[config.mk]
export PLATFORM = ihp-sg13g2
export DESIGN_NAME = modulo_entrada_jogada
export DESIGN_NICKNAME = d
export VERILOG_FILES = /design/src/rtl/modulo_entrada_jogada.sv
export SDC_FILE = /design/constraint.sdc
export NUM_CORES = 1
export LEC_CHECK = 0
export BUFFER_PORTS_ARGS = -buffer_cell sg13g2_buf_4
export CAP_MARGIN = 20
export CORE_UTILIZATION = 49
export DETAILED_ROUTE_END_ITERATION = 6
export PLACE_DENSITY_LB_ADDON = 0.25
export RECOVER_POWER = 25
export SLEW_MARGIN = 5
export SYNTH_ARGS = -nofsm -noshare
export SYNTH_HDL_FRONTEND = slang
export SYNTH_SLANG_ARGS = --single-unit
[constraint.sdc]
create_clock -name clk -period 6.5 [get_ports clk]
set_input_delay 1.95 -clock clk [delete_from_list [all_inputs] [get_ports clk]]
set_output_delay 1.95 -clock clk [all_outputs]
set_load 0.01 [all_outputs]
[src/rtl/modulo_entrada_jogada.sv]
// Input front-end for the naval-battle board: synchronises and debounces the raw controls and issues one
// validated line/column command per confirm press. Optional macro SHOT_HISTORY_EN rejects repeated attack shots.
module modulo_entrada_jogada #(
    parameter int DEB_CYCLES = 500000,
    parameter int DEB_W      = 20,
    parameter int N_LINES    = 7,
    parameter int N_COLS     = 5
) (
    input  logic       clk,
    input  logic       clr,
    input  logic [1:0] hh1,
    input  logic [5:0] hh2,
    input  logic       button_clk,
    input  logic       button_clr,
    input  logic       cmd_ready,
    output logic       cmd_valid,
    output logic [2:0] cmd_line,
    output logic [2:0] cmd_col,
    output logic [1:0] cmd_mode,
    output logic       clr_pulse,
    output logic       err_coord,
    output logic [1:0] fsm_state
);
    typedef enum logic [1:0] {
        IDLE     = 2'b00,
        PRESENT  = 2'b01,
        WAIT_REL = 2'b10
    } state_t;

    localparam logic [DEB_W-1:0] DEB_LAST = DEB_W'(DEB_CYCLES - 1);
    localparam logic [3:0]       LINES_L  = 4'(N_LINES);
    localparam logic [3:0]       COLS_L   = 4'(N_COLS);

    logic [1:0] hh1_s1_q, hh1_s2_q;
    logic [5:0] hh2_s1_q, hh2_s2_q;
    logic [1:0] btn_s1_q, btn_s2_q;   // {clear, confirm}, still active-low here

    always_ff @(posedge clk or posedge clr) begin
        if (clr) begin
            hh1_s1_q <= '0;
            hh1_s2_q <= '0;
            hh2_s1_q <= '0;
            hh2_s2_q <= '0;
            btn_s1_q <= 2'b11;
            btn_s2_q <= 2'b11;
        end else begin
            hh1_s1_q <= hh1;
            hh1_s2_q <= hh1_s1_q;
            hh2_s1_q <= hh2;
            hh2_s2_q <= hh2_s1_q;
            btn_s1_q <= {button_clr, button_clk};
            btn_s2_q <= btn_s1_q;
        end
    end

    logic [1:0] btn_pressed;
    logic [1:0] btn_rise;
    assign btn_pressed = ~btn_s2_q;

    // Level flips only after it has disagreed with the synced input for DEB_CYCLES edges in a row
    genvar gi;
    generate
        for (gi = 0; gi < 2; gi++) begin : g_deb
            logic             level_q;
            logic [DEB_W-1:0] cnt_q;
            logic             settle;

            assign settle = (btn_pressed[gi] != level_q) && (cnt_q == DEB_LAST);

            always_ff @(posedge clk or posedge clr) begin
                if (clr) begin
                    level_q <= 1'b0;
                    cnt_q   <= '0;
                end else if (btn_pressed[gi] == level_q) begin
                    cnt_q <= '0;
                end else if (settle) begin
                    level_q <= btn_pressed[gi];
                    cnt_q   <= '0;
                end else begin
                    cnt_q <= cnt_q + 1'b1;
                end
            end

            assign btn_rise[gi] = settle & btn_pressed[gi];
        end
    endgenerate

    logic confirm_rise, clear_rise, confirm_level;
    assign confirm_rise  = btn_rise[0];
    assign clear_rise    = btn_rise[1];
    assign confirm_level = g_deb[0].level_q;

    logic [2:0] sw_line, sw_col;
    logic       in_range, coord_ok;
    assign sw_line  = hh2_s2_q[5:3];
    assign sw_col   = hh2_s2_q[2:0];
    assign in_range = ({1'b0, sw_line} < LINES_L) && ({1'b0, sw_col} < COLS_L);

    state_t     state_q;
    logic       valid_q, clr_pulse_q, err_q;
    logic [2:0] line_q, col_q;
    logic [1:0] mode_q;

`ifdef SHOT_HISTORY_EN
    localparam int CELLS = N_LINES * N_COLS;
    localparam int IDX_W = $clog2(CELLS);

    logic [CELLS-1:0] hist_q;
    logic [IDX_W-1:0] sw_idx, cmd_idx;

    assign sw_idx   = IDX_W'(sw_line) * IDX_W'(N_COLS) + IDX_W'(sw_col);
    assign cmd_idx  = IDX_W'(line_q) * IDX_W'(N_COLS) + IDX_W'(col_q);
    assign coord_ok = in_range && !((hh1_s2_q == 2'b10) && hist_q[sw_idx]);

    always_ff @(posedge clk or posedge clr) begin
        if (clr) begin
            hist_q <= '0;
        end else if (clear_rise) begin
            hist_q <= '0;
        end else if ((state_q == PRESENT) && cmd_ready && (mode_q == 2'b10)) begin
            hist_q[cmd_idx] <= 1'b1;
        end
    end
`else
    assign coord_ok = in_range;
`endif

    always_ff @(posedge clk or posedge clr) begin
        if (clr) begin
            state_q     <= IDLE;
            valid_q     <= 1'b0;
            clr_pulse_q <= 1'b0;
            err_q       <= 1'b0;
            line_q      <= '0;
            col_q       <= '0;
            mode_q      <= '0;
        end else begin
            clr_pulse_q <= clear_rise;
            err_q       <= 1'b0;
            case (state_q)
                IDLE: begin
                    // A clear edge swallows a simultaneous confirm edge
                    if (clear_rise) begin
                        if (confirm_rise) state_q <= WAIT_REL;
                    end else if (confirm_rise) begin
                        line_q <= sw_line;
                        col_q  <= sw_col;
                        mode_q <= hh1_s2_q;
                        if (coord_ok) begin
                            valid_q <= 1'b1;
                            state_q <= PRESENT;
                        end else begin
                            err_q   <= 1'b1;
                            state_q <= WAIT_REL;
                        end
                    end
                end
                PRESENT: begin
                    if (clear_rise || cmd_ready) begin
                        valid_q <= 1'b0;
                        state_q <= confirm_level ? WAIT_REL : IDLE;
                    end
                end
                WAIT_REL: begin
                    if (!confirm_level) state_q <= IDLE;
                end
                default: state_q <= IDLE;
            endcase
        end
    end

    assign cmd_valid = valid_q;
    assign cmd_line  = line_q;
    assign cmd_col   = col_q;
    assign cmd_mode  = mode_q;
    assign clr_pulse = clr_pulse_q;
    assign err_coord = err_q;
    assign fsm_state = state_q;
endmodule

# After elaboration in Yosys (flattened, before gate mapping)
# Cells that the tools add are included.
[totals]
regBits = 75
inputBits = 13
[classes]
add_sub_neg = 2
order_cmp = 2
eq_ne = 13
muxes = 21
bitwise_logic = 6
reduce_logical = 11
[ops]
columns = ["op", "count"]
rows = [
  ["$mux 20", 4],
  ["$add 20x1->20 const B", 2],
  ["$eq 20x19->1 const B", 2],
  ["$mux 2", 7],
  ["$ne 2x2->1 const B", 5],
  ["$mux 1", 8],
  ["$lt 3x3->1 const B", 2],
  ["$pmux 2 s3", 1],
  ["$reduce_and 3->1", 2],
  ["$reduce_and 5->1", 1],
  ["$reduce_and 2->1", 2],
  ["$logic_and 1x1->1", 3],
  ["$not 1->1", 3],
  ["$and 1x1->1", 2],
  ["$eq 1x1->1", 2],
  ["$eq 2x1->1 const B", 1],
  ["$eq 2x2->1 const B", 1],
  ["$logic_not 2->1", 1],
  ["$ne 1x1->1", 2],
  ["$not 2->2", 1],
  ["$pmux 1 s2", 1],
  ["$reduce_bool 2->1", 1],
  ["$logic_or 1x1->1", 1],
]

# Longest topological paths before layout
# Gate-level depths: netlist of run 1.
[logic_depth]
depth_word = 7
depth_mapped = 6
mapped_depth_nobuf = 6

# Worst setup path before layout of run 1
# OpenSTA, ideal clock, no wires.
[synth_path]
kind = "in2reg"
startpoint = "in cmd_ready"
endpoint = "reg valid_q, in the netlist cmd_valid"
setup_time_ns = 0.130
arrival_time_ns = 2.099
required_time_ns = 6.370
path_slack_ns = 4.271
cell_stages = 3
cell_sequence = "nor2b_1 -> a22oi_1 -> o21ai_1"
[synth_via]
elab_chain_len = 3
[synth_lines]
columns = ["element", "line", "rtl"]
rows = [
  ["from (decl)", "15", "input logic cmd_ready,"],
  ["$logic_or 1x1->1", "159", "if (clear_rise || cmd_ready) begin"],
  ["$ne 2x2->1 (no line)", "-", ""],
  ["$reduce_and 5->1 (no line)", "-", ""],
  ["to (signal assigned)", "131", "valid_q <= 1'b0;"],
  ["to (signal assigned)", "150", "valid_q <= 1'b1;"],
  ["to (signal assigned)", "160", "valid_q <= 1'b0;"],
  ["to (decl)", "100", "logic valid_q, clr_pulse_q, err_q;"],
]
# No other way between the ends.
# A chain may end at the register's enable or synchronous reset.

==> results.sh, run 1 <==
export IMPL_drive_above_1_share=0.1287
export IMPL_syn_area_um2=5746
export IMPL_critPathRequiredTime_ns=6.65
export IMPL_ctsResizeCount=0
export IMPL_start_util=0.5027
export IMPL_min_period_ns=2.818
export IMPL_place_hpwl_um=5574
export IMPL_leakagePower_nw=340.4
export IMPL_antenna_cells=0
export IMPL_rsz0062_at_grt="no"
export IMPL_reg2reg_from="btn_s2_q[0]$_DFF_PP1_"
export IMPL_comb_power_share=0.019
export IMPL_io_pins=26
export IMPL_place_congestion=0.4720
export IMPL_drt_total_wl_um=7679
export IMPL_crit_type="input port to asynchronous set/reset pin"
export IMPL_hold_viol_final=0
export IMPL_yosysWarnings=1
export IMPL_final_cell_area_um2=6612
export IMPL_synthCells=274
export IMPL_worstHoldPathType="flop to flop"
export IMPL_p_sw_w=0.0001307
export IMPL_area_growth_pct=15.06
export IMPL_p_int_w=0.0008231
export IMPL_grt_usage=0.05715
export IMPL_yosysTopAreaCell="dfrbpq_1"
export IMPL_grt_max_degree=17
export IMPL_final_util=0.5784
export IMPL_peakVddDrop_uv=2596
export IMPL_ant_nets=0
export IMPL_endpoint_kind="asynchronous set/reset pin"
export IMPL_insertion_delay_ns=0.33
export IMPL_dr_pass1_iters=4
export IMPL_outcome="complete, but fails checks"
export IMPL_clk_path_buf_depth=2
export IMPL_h_tree_depth=4
export IMPL_synth_top_area_frac=0.6394
export IMPL_p_seq_frac=0.662
export IMPL_tritoncts="built"
export IMPL_dieArea_um2=20530
export IMPL_pwr_share_clk=0.319
export IMPL_num_vias=2024
export IMPL_holdPathEnd="btn_s2_q[1]$_DFF_PP1_"
export IMPL_die_w_um=143.3
export IMPL_taps=0
export IMPL_cts_buffers=17
export IMPL_worstPathMaxFanout=8
export IMPL_postPlaceCellArea_um2=6203
export IMPL_tns_ns=0
export IMPL_arrival_ns=2.96
export IMPL_worst_pin_slew_ns=0.5233
export IMPL_grt_pass1_vias=2222
export IMPL_wl_per_cell_um=22.99
export IMPL_critical_path_slowest_cell="buf_1"
export IMPL_slew_headroom=0.7913
export IMPL_reg2reg_setup_slack_ns=4.71
export IMPL_portBuffers=25
export IMPL_hp_start="btn_s1_q[1]$_DFF_PP1_"
export IMPL_powerDensity_nw_per_um2=144.3
export IMPL_holdPathStages=0
export IMPL_routed_via_density=6.060
export IMPL_synth_seq_cells=75
export IMPL_setup_viol=0
export IMPL_final_net_count=344
export IMPL_finalClockSkew_ns=0.005265
export IMPL_synth_area_top_cells="dfrbpq_1, nor2_1, xor2_1"
export IMPL_timing_fmax_mhz=354.9
export IMPL_die_h_um=143.3
export IMPL_drv_cap=0
export IMPL_worstSetupStartpointType="input port"
export IMPL_critPathMaxStageDelay_ns=0.25
export IMPL_synth_seq_area_share=0.6394
export IMPL_cp_cell_sequence="buf_4 -> inv_1 -> buf_1 -> buf_1 -> buf_1 -> buf_1"
export IMPL_drv_fanout=1
export IMPL_path_clk_slew_ns=0.03
export IMPL_syn_num_nets=287
export IMPL_synth_cell_type_count=24
export IMPL_clockRootBuffer="buf_4"
export IMPL_drc=0
export IMPL_core_area_um2=11430
export IMPL_grt_pass1_wl_um=13050
export IMPL_synth_ff_type="dfrbpq_1"
export IMPL_critPathMostFrequentCell="buf_1"
export IMPL_r2r_cells=5
export IMPL_fin_crit_sh=0.4335
export IMPL_drv_slew=0
export IMPL_avgSynthCellArea_um2=20.97
export IMPL_gr_total_overflow=0
export IMPL_clkSinkCount=75
export IMPL_hold_buffers=0
export IMPL_dr_first_iter_drc_count=124
export IMPL_rows=28
export IMPL_antenna_found_initial=0
export IMPL_violations="fanout limit"
export IMPL_r2r_end="cmd_mode[0]$_DFFE_PP0P_"
export IMPL_netSwitchingFraction=0.1370
export IMPL_cts_setup_buffers=0
[worst max-delay path, delay by kind of cell]
kind | cells | cell delay (ns)
buffers and inverters | 6 | 1.02
[worst max-delay path by stage]
stage          start                           to  slack [ns]  cells after the start
2_1_floorplan    clr        btn_s1_q[0]$_DFF_PP1_        3.04                      1
3_3_place_gp     clr  g_deb[0].cnt_q[2]$_DFF_PP0_        3.35                      6
3_5_place_dp     clr  g_deb[0].cnt_q[2]$_DFF_PP0_        3.31                      6
4_1_cts          clr  g_deb[0].cnt_q[4]$_DFF_PP0_        3.65                      6
5_1_grt          clr  g_deb[0].cnt_q[3]$_DFF_PP0_        3.55                      6
6_report         clr  g_deb[0].cnt_q[7]$_DFF_PP0_        3.68                      6
[Yosys cell counts, types with 6 or more instances]
| cell | count |
|---|---|
| dfrbpq_1 | 75 |
| nand2_1 | 15 |
| o21ai_1 | 6 |
| and2_1 | 8 |
| nand4_1 | 14 |
| nand3_1 | 12 |
| mux2_1 | 10 |
| xor2_1 | 22 |
| and4_1 | 6 |
| inv_1 | 9 |
| xnor2_1 | 18 |
| nor2_1 | 49 |
[per-layer routing]
layer,routed length (µm),up-vias,global-route usage,part of all wire
Metal1,-,1098,-,-
Metal4,45,0,0,0.0059
Metal2,4343,908,0.1451,0.57
Metal5,0,-,0,0
Metal3,3290,18,0.08968,0.43
[cells in the final DEF, fill, tap and decap left out, drive strengths merged, types with 2 or more instances in the layout]
master and instances:
or3 2, a22oi 2, nand2b 4, nand4 14, o21ai 6, or4 2
buf 59, nand2 15, xnor2 18, dfrbpq 75, nor4 5, nor3 4
and2 8, and4 6, xor2 22, mux2 10, nor2b 4, inv 14
nor2 49, nand3 12
[cell type report]
cell class	count	area, µm²
Timing Repair Buffer	42	486.3
Clock buffer	17	391.9
Sequential cell	75	3674
Fill cell	581	4819
Multi-Input combinational cell	186	1983
Inverter	9	48.99
Clock inverter	5	27.22
[kinds of logic (layout without fill, tap and decap cells)]
kind of cell | Yosys count | count (layout) | share of synthesized area
AOI/OAI and AO/OA | 9 | 9 | 0.01483
xor gates and xnor gates | 40 | 40 | 0.1010
buffers and inverters | 13 | 73 | 0.01358
DFF | 75 | 75 | 0.6394
muxes | 10 | 10 | 0.03158
and+or+nand+nor | 127 | 127 | 0.1996
[power groups by stage]
stage           logic, W  clock network, W  registers (W)
2_1_floorplan  0.0000102                 0       0.000638
3_3_place_gp   0.0000178                 0       0.000638
3_5_place_dp   0.0000182                 0       0.000638
4_1_cts        0.0000183          0.000312       0.000632
5_1_grt        0.0000203          0.000332       0.000632
6_report       0.0000179          0.000304       0.000632
[per-stage QoR]
step	hold WS [ns]	std cells	power [W]	setup WS, ns
floorplan	0.1836	274	0.0006484	3.038
global placement	0.1843	312	0.0006555	3.347
detailed placement	0.1842	312	0.0006560	3.305
CTS	0.1935	334	0.0009616	3.649
global route	0.1957	334	0.0009843	3.550
finish	0.1924	334	0.0009541	3.682
[state kept, by name, summed over array words and instances (netlist names), 2 cells and up]
name and count:
g_deb.cnt_q 40, hh1_s2_q 2, fsm_state 2, hh2_s2_q 6, hh1_s1_q 2, cmd_col 3
hh2_s1_q 6, btn_s1_q 2, cmd_line 3, btn_s2_q 2, cmd_mode 2
(Power assumes the default switching activity.)
==> run 2: changes to the inputs <==
==> constraint.sdc (replaced) <==
create_clock -name clk -period 2.9 [get_ports clk]
set_input_delay 0.87 -clock clk [delete_from_list [all_inputs] [get_ports clk]]
set_output_delay 0.87 -clock clk [all_outputs]
set_load 0.01 [all_outputs]
==> results.sh, run 2 (synthesized netlist as in run 1, its figures left out) <==
export IMPL_netSwitchingFraction=0.1373
export IMPL_dieArea_um2=20530
export IMPL_crit_start="btn_s2_q[0]$_DFF_PP1_"
export IMPL_h_tree_depth=4
export IMPL_crit_family="simple AND/OR/NAND/NOR gates"
export IMPL_antenna_cells=0
export IMPL_wl_per_cell_um=23.34
export IMPL_finalClockSkew_ns=0.004315
export IMPL_slew_headroom=0.7897
export IMPL_drt_total_wl_um=7771
export IMPL_place_hpwl_um=5686
export IMPL_min_period_ns=1.670
export IMPL_cp_depth=5
export IMPL_portBuffers=25
export IMPL_fin_crit_sh=0.5758
export IMPL_ctsResizeCount=0
export IMPL_peakVddDrop_uv=3820
export IMPL_holdPathStages=0
export IMPL_worstPathMaxFanout=8
export IMPL_setup_viol=0
export IMPL_clockRootBuffer="buf_4"
export IMPL_arrival_ns=1.88
export IMPL_p_int_w=0.001844
export IMPL_drv_fanout=1
export IMPL_hold_buffers=0
export IMPL_hold_viol_final=0
export IMPL_drc=0
export IMPL_grt_pass1_vias=2065
export IMPL_grt_usage=0.05666
export IMPL_reg2reg_from="btn_s2_q[0]$_DFF_PP1_"
export IMPL_critPathRequiredTime_ns=3.11
export IMPL_taps=0
export IMPL_comb_power_share=0.018
export IMPL_critical_path_slowest_cell="nor4_2"
export IMPL_crit_buf_inv=0
export IMPL_dr_pass1_iters=4
export IMPL_antenna_found_initial=0
export IMPL_tns_ns=0
export IMPL_drv_slew=0
export IMPL_critPathMostFrequentCell="nor4_2"
export IMPL_area_growth_pct=15.16
export IMPL_worst_pin_slew_ns=0.5273
export IMPL_cp_cell_sequence="xnor2_1 -> nor4_2 -> nand4_1 -> nor4_2 -> mux2_1"
export IMPL_endpoint_kind="flop"
export IMPL_cts_buffers=17
export IMPL_drive_above_1_share=0.1021
export IMPL_top_register="g_deb.cnt_q"
export IMPL_clk_path_buf_depth=2
export IMPL_p_sw_w=0.0002934
export IMPL_start_util=0.5027
export IMPL_grt_pass1_wl_um=12810
export IMPL_die_w_um=143.3
export IMPL_gr_total_overflow=0
export IMPL_rows=28
export IMPL_ant_nets=0
export IMPL_hp_start="btn_s1_q[1]$_DFF_PP1_"
export IMPL_outcome="complete, but fails checks"
export IMPL_tritoncts="built"
export IMPL_crit_type="flop to flop"
export IMPL_core_area_um2=11430
export IMPL_insertion_delay_ns=0.33
export IMPL_grt_max_degree=17
export IMPL_drv_cap=0
export IMPL_dr_first_iter_drc_count=131
export IMPL_r2r_cells=5
export IMPL_place_congestion=0.4709
export IMPL_powerDensity_nw_per_um2=323.0
export IMPL_pwr_share_clk=0.319
export IMPL_final_common_cell="dfrbpq_1"
export IMPL_io_pins=26
export IMPL_leakagePower_nw=340.0
export IMPL_rsz0062_at_grt="no"
export IMPL_worstHoldPathType="flop to flop"
export IMPL_timing_fmax_mhz=598.8
export IMPL_cts_setup_buffers=0
export IMPL_final_cell_mix="dfrbpq_1, nor2_1, xor2_1, xnor2_1, buf_8"
export IMPL_num_vias=2002
export IMPL_reg_largest_list="g_deb.cnt_q (40), hh2_s1_q (6), hh2_s2_q (6)"
export IMPL_final_net_count=343
export IMPL_clkSinkCount=75
export IMPL_routed_via_density=6.012
export IMPL_violations="fanout limit"
export IMPL_p_seq_frac=0.663
export IMPL_largest_reg_flops=40
export IMPL_die_h_um=143.3
export IMPL_critPathMaxStageDelay_ns=0.47
export IMPL_final_cell_area_um2=6617
export IMPL_postPlaceCellArea_um2=6198
export IMPL_worstSetupStartpointType="flop"
export IMPL_path_clk_slew_ns=0.03
run 2: path summary, 6_finish.rpt:
path | slack (ns) | endpoint
worst max-delay path | 1.23 | cmd_col[0]$_DFFE_PP0P_
worst min register to register | 0.19 | btn_s2_q[1]$_DFF_PP1_
worst max register to register | 1.23 | cmd_col[0]$_DFFE_PP0P_
worst min-delay path | 0.19 | btn_s2_q[1]$_DFF_PP1_
min in group asynchronous | 1.01 | hh2_s2_q[0]$_DFF_PP0_
max in group asynchronous | 1.32 | hh2_s1_q[4]$_DFF_PP0_
run 2: layer usage:
metal / wire length [µm] / part of all wire / GRT usage
Metal2: 4567 / 0.59 / 0.1485
Metal3: 3151 / 0.41 / 0.08528
Metal4: 52 / 0.0067 / 0
Metal5: 0 / 0 / 0
run 2: power groups by stage:
stage	logic (W)	registers (W)	clock network (W)
after floorplan	0.0000229	0.00143	0
after global placement	0.0000401	0.00143	0
after detailed placement	0.0000413	0.00143	0
after CTS	0.0000415	0.00142	0.000699
after global routing	0.0000449	0.00142	0.000740
final	0.0000394	0.00142	0.000681
run 2: through the flow:
step / std cells / utilization / worst slack (ns) / total power (W) / hold WS, ns
2_1_floorplan: 274 / - / 0.5177 / 0.001453 / 0.1836
3_3_place_gp: 311 / 0.5422 / 1.124 / 0.001469 / 0.1847
3_5_place_dp: 311 / 0.5422 / 1.101 / 0.001471 / 0.1842
4_1_cts: 333 / 0.5789 / 1.228 / 0.002157 / 0.1941
5_1_grt: 333 / 0.5789 / 1.073 / 0.002202 / 0.1969
6_report: 333 / 0.5789 / 1.230 / 0.002137 / 0.1927
run 2: area by class of cell:
cell class | instances | area (µm²)
clock buffer | 17 | 391.9
clock inverter | 5 | 27.22
fill | 568 | 4814
inverter | 9 | 48.99
multi-input combinational | 186 | 1994
sequential | 75 | 3674
timing repair buffer | 41 | 480.8
==> run 3: changes to the inputs <==
--- a/config.mk
+++ b/config.mk
@@ -5,6 +5,7 @@
 export SDC_FILE = /design/constraint.sdc
 export NUM_CORES = 1
 export LEC_CHECK = 0
+export ABC_AREA = 1
 export BUFFER_PORTS_ARGS = -buffer_cell sg13g2_buf_4
 export CAP_MARGIN = 20
 export CORE_UTILIZATION = 49
==> constraint.sdc (replaced) <==
create_clock -name clk -period 1.42 [get_ports clk]
set_input_delay 0.426 -clock clk [delete_from_list [all_inputs] [get_ports clk]]
set_output_delay 0.426 -clock clk [all_outputs]
set_load 0.01 [all_outputs]
==> results.sh, run 3 <==
export IMPL_dr_first_iter_drc_count=154
export IMPL_num_vias=2381
export IMPL_core_area_um2=11330
export IMPL_synth_ff_type="dfrbpq_1"
export IMPL_tritoncts="built"
export IMPL_synth_top_area_frac=0.6505
export IMPL_clockRootBuffer="buf_4"
export IMPL_tns_ns=-1.136
export IMPL_antenna_cells=0
export IMPL_final_util=0.6389
export IMPL_cts_buffers=17
export IMPL_io_pins=26
export IMPL_synth_area_top_cells="dfrbpq_1, nor2_1, nor3_1"
export IMPL_synth_seq_cells=75
export IMPL_critPathRequiredTime_ns=1.63
export IMPL_start_util=0.4986
export IMPL_fin_crit_sh=1.167
export IMPL_outcome="complete, but fails checks"
export IMPL_synth_compound_area_frac=0.01541
export IMPL_wl_per_cell_um=19.72
export IMPL_top_register="g_deb.cnt_q"
export IMPL_num_fill_cells=567
export IMPL_finalClockSkew_ns=0.007249
export IMPL_timing_fmax_mhz=603.3
export IMPL_hold_buffers=0
export IMPL_crit_type="flop to flop"
export IMPL_worstHoldPathType="flop to flop"
export IMPL_insertion_delay_ns=0.33
export IMPL_routed_via_density=5.399
export IMPL_drive_above_1_share=0.1927
export IMPL_syn_num_nets=321
export IMPL_reg_largest_list="g_deb.cnt_q (40), hh2_s1_q (6), hh2_s2_q (6)"
export IMPL_rsz0062_at_grt="yes"
export IMPL_grt_usage=0.06391
export IMPL_synthCells=308
export IMPL_area_growth_pct=28.14
export IMPL_final_cell_mix="buf_1, dfrbpq_1, inv_1, nor2_1, nor3_1"
export IMPL_path_clk_slew_ns=0.03
export IMPL_portBuffers=25
export IMPL_synth_comb_area_leader="simple AND/OR/NAND/NOR gates"
export IMPL_synth_cell_type_count=29
export IMPL_drc=0
export IMPL_dr_pass1_iters=5
export IMPL_min_period_ns=1.658
export IMPL_final_net_count=442
export IMPL_violations="fanout limit, setup timing"
export IMPL_place_congestion=0.4519
export IMPL_synthMostInstantiatedCell="dfrbpq_1"
export IMPL_drv_slew=0
export IMPL_setup_viol=11
export IMPL_leakagePower_nw=296.2
export IMPL_arrival_ns=1.87
export IMPL_yosysTopAreaCell="dfrbpq_1"
export IMPL_antenna_found_initial=0
export IMPL_final_common_cell="buf_1"
export IMPL_gr_total_overflow=0
export IMPL_drv_fanout=1
export IMPL_place_hpwl_um=6127
export IMPL_rows=28
export IMPL_synth_seq_area_share=0.6505
export IMPL_die_h_um=142.4
export IMPL_synth_area_mux_share=0.01927
export IMPL_ant_nets=0
export IMPL_syn_area_um2=5648
export IMPL_grt_pass1_wl_um=14280
export IMPL_die_w_um=142.4
export IMPL_drt_total_wl_um=8695
export IMPL_fin_ws_ns=-0.2376
export IMPL_yosysWarnings=1
export IMPL_grt_max_degree=17
export IMPL_synth_commonest_cells="dfrbpq_1, nor2_1, inv_1"
export IMPL_avgSynthCellArea_um2=18.34
export IMPL_final_cell_area_um2=7238
export IMPL_h_tree_depth=4
export IMPL_endpoint_kind="flop"
export IMPL_grt_pass1_vias=2381
export IMPL_slew_headroom=0.9131
export IMPL_clk_path_buf_depth=2
export IMPL_fin_cells=441
export IMPL_powerDensity_nw_per_um2=650.0
export IMPL_pre_cts_slack_ns=-0.1055
export IMPL_hold_viol_final=0
export IMPL_yosys_area_share_simple=0.2551
export IMPL_drv_cap=0
export IMPL_worstPathMaxFanout=3
export IMPL_postPlaceCellArea_um2=6436
export IMPL_worst_pin_slew_ns=0.2179
export IMPL_worstSetupStartpointType="flop"
export IMPL_largest_reg_flops=40
export IMPL_dp_cells=384
export IMPL_clkSinkCount=75
export IMPL_peakVddDrop_uv=16210
export IMPL_synth_xor_area_share=0.007710
export IMPL_dieArea_um2=20270
export IMPL_taps=0
==> run 3: changes by cell type after synthesis, moves of 7 or more <==
cell	change
inv_1	+41
nand2_1	+7
nand4_1	-7
nor3_1	+32
xnor2_1	-17
xor2_1	-20
==> run 3: final cells by class <==
type                       count  area [µm²]  area share
clock buffer                  26       457.2     0.06317
clock inverter                 5       27.22    0.003760
inverter                      50       286.7     0.03961
multi-input combinational    180        1789      0.2472
sequential                    75        3680      0.5084
timing repair buffer         105       997.9      0.1379
==> run 3: logic make-up after synthesis <==
kind of cell,count (synthesis)
simple gates,162
flops,75
buf+inv,53
compound gates,9
mux,6
xor+xnor,3
==> run 3: per-layer routing <==
metal,track usage,wire [µm],up-vias
Metal3,0.09173,3537,34
Metal5,0,0,-
Metal4,0,167,0
Metal1,-,-,1305
Metal2,0.1734,4990,1042
==> run 3: final timing paths <==
path / startpoint / to / slack, ns / depth (start not counted)
hold reg to reg: hh2_s1_q[1]$_DFF_PP0_ / hh2_s2_q[1]$_DFF_PP0_ / 0.19 / 0
max in group asynchronous: clr / g_deb[1].cnt_q[12]$_DFF_PP0_ / 0.36 / 4
hold / removal: hh2_s1_q[1]$_DFF_PP0_ / hh2_s2_q[1]$_DFF_PP0_ / 0.19 / 0
setup / recovery: g_deb[0].cnt_q[1]$_DFF_PP0_ / g_deb[0].cnt_q[18]$_DFF_PP0_ / -0.24 / 14
setup reg to reg: g_deb[0].cnt_q[1]$_DFF_PP0_ / g_deb[0].cnt_q[18]$_DFF_PP0_ / -0.24 / 14
min in group asynchronous: clr / g_deb[0].cnt_q[14]$_DFF_PP0_ / 0.70 / 3
==> run 3: where the power goes <==
part	internal [W]	switching, W	total, W
Combinational	0.000119	0.000129	0.000248
Clock	0.000930	0.000574	0.00150
Sequential	0.00292	0.0000277	0.00295
==> run 3: critical path, cell delays in order (launching register included) <==
cell,delay [ns]
dfrbpq_2,0.19
nand3_1,0.13
nor2b_2,0.09
nand2_2,0.06
nor2b_2,0.07
nand3_1,0.12
nor2b_2,0.08
nand3_1,0.12
nor2_2,0.09
nand2_2,0.06
nor4_2,0.17
nand3_1,0.16
nand2_1,0.06
nand2_1,0.07
nor2_2,0.06
==> run 3: timing repair <==
item                                    in CTS  in global routing
gates resized for setup                      1                 35
endpoints found under the setup margin      12                 27
pin swaps                                    3                 10
setup buffers                               19                 15
==> run 3: through the flow <==
step,total power [W],hold WS [ns]
after floorplan,0.003092,0.1836
after global placement,0.003201,0.1842
after detailed placement,0.003206,0.1842
after CTS,0.004716,0.1661
after global routing,0.004853,0.1909
final,0.004704,0.1901
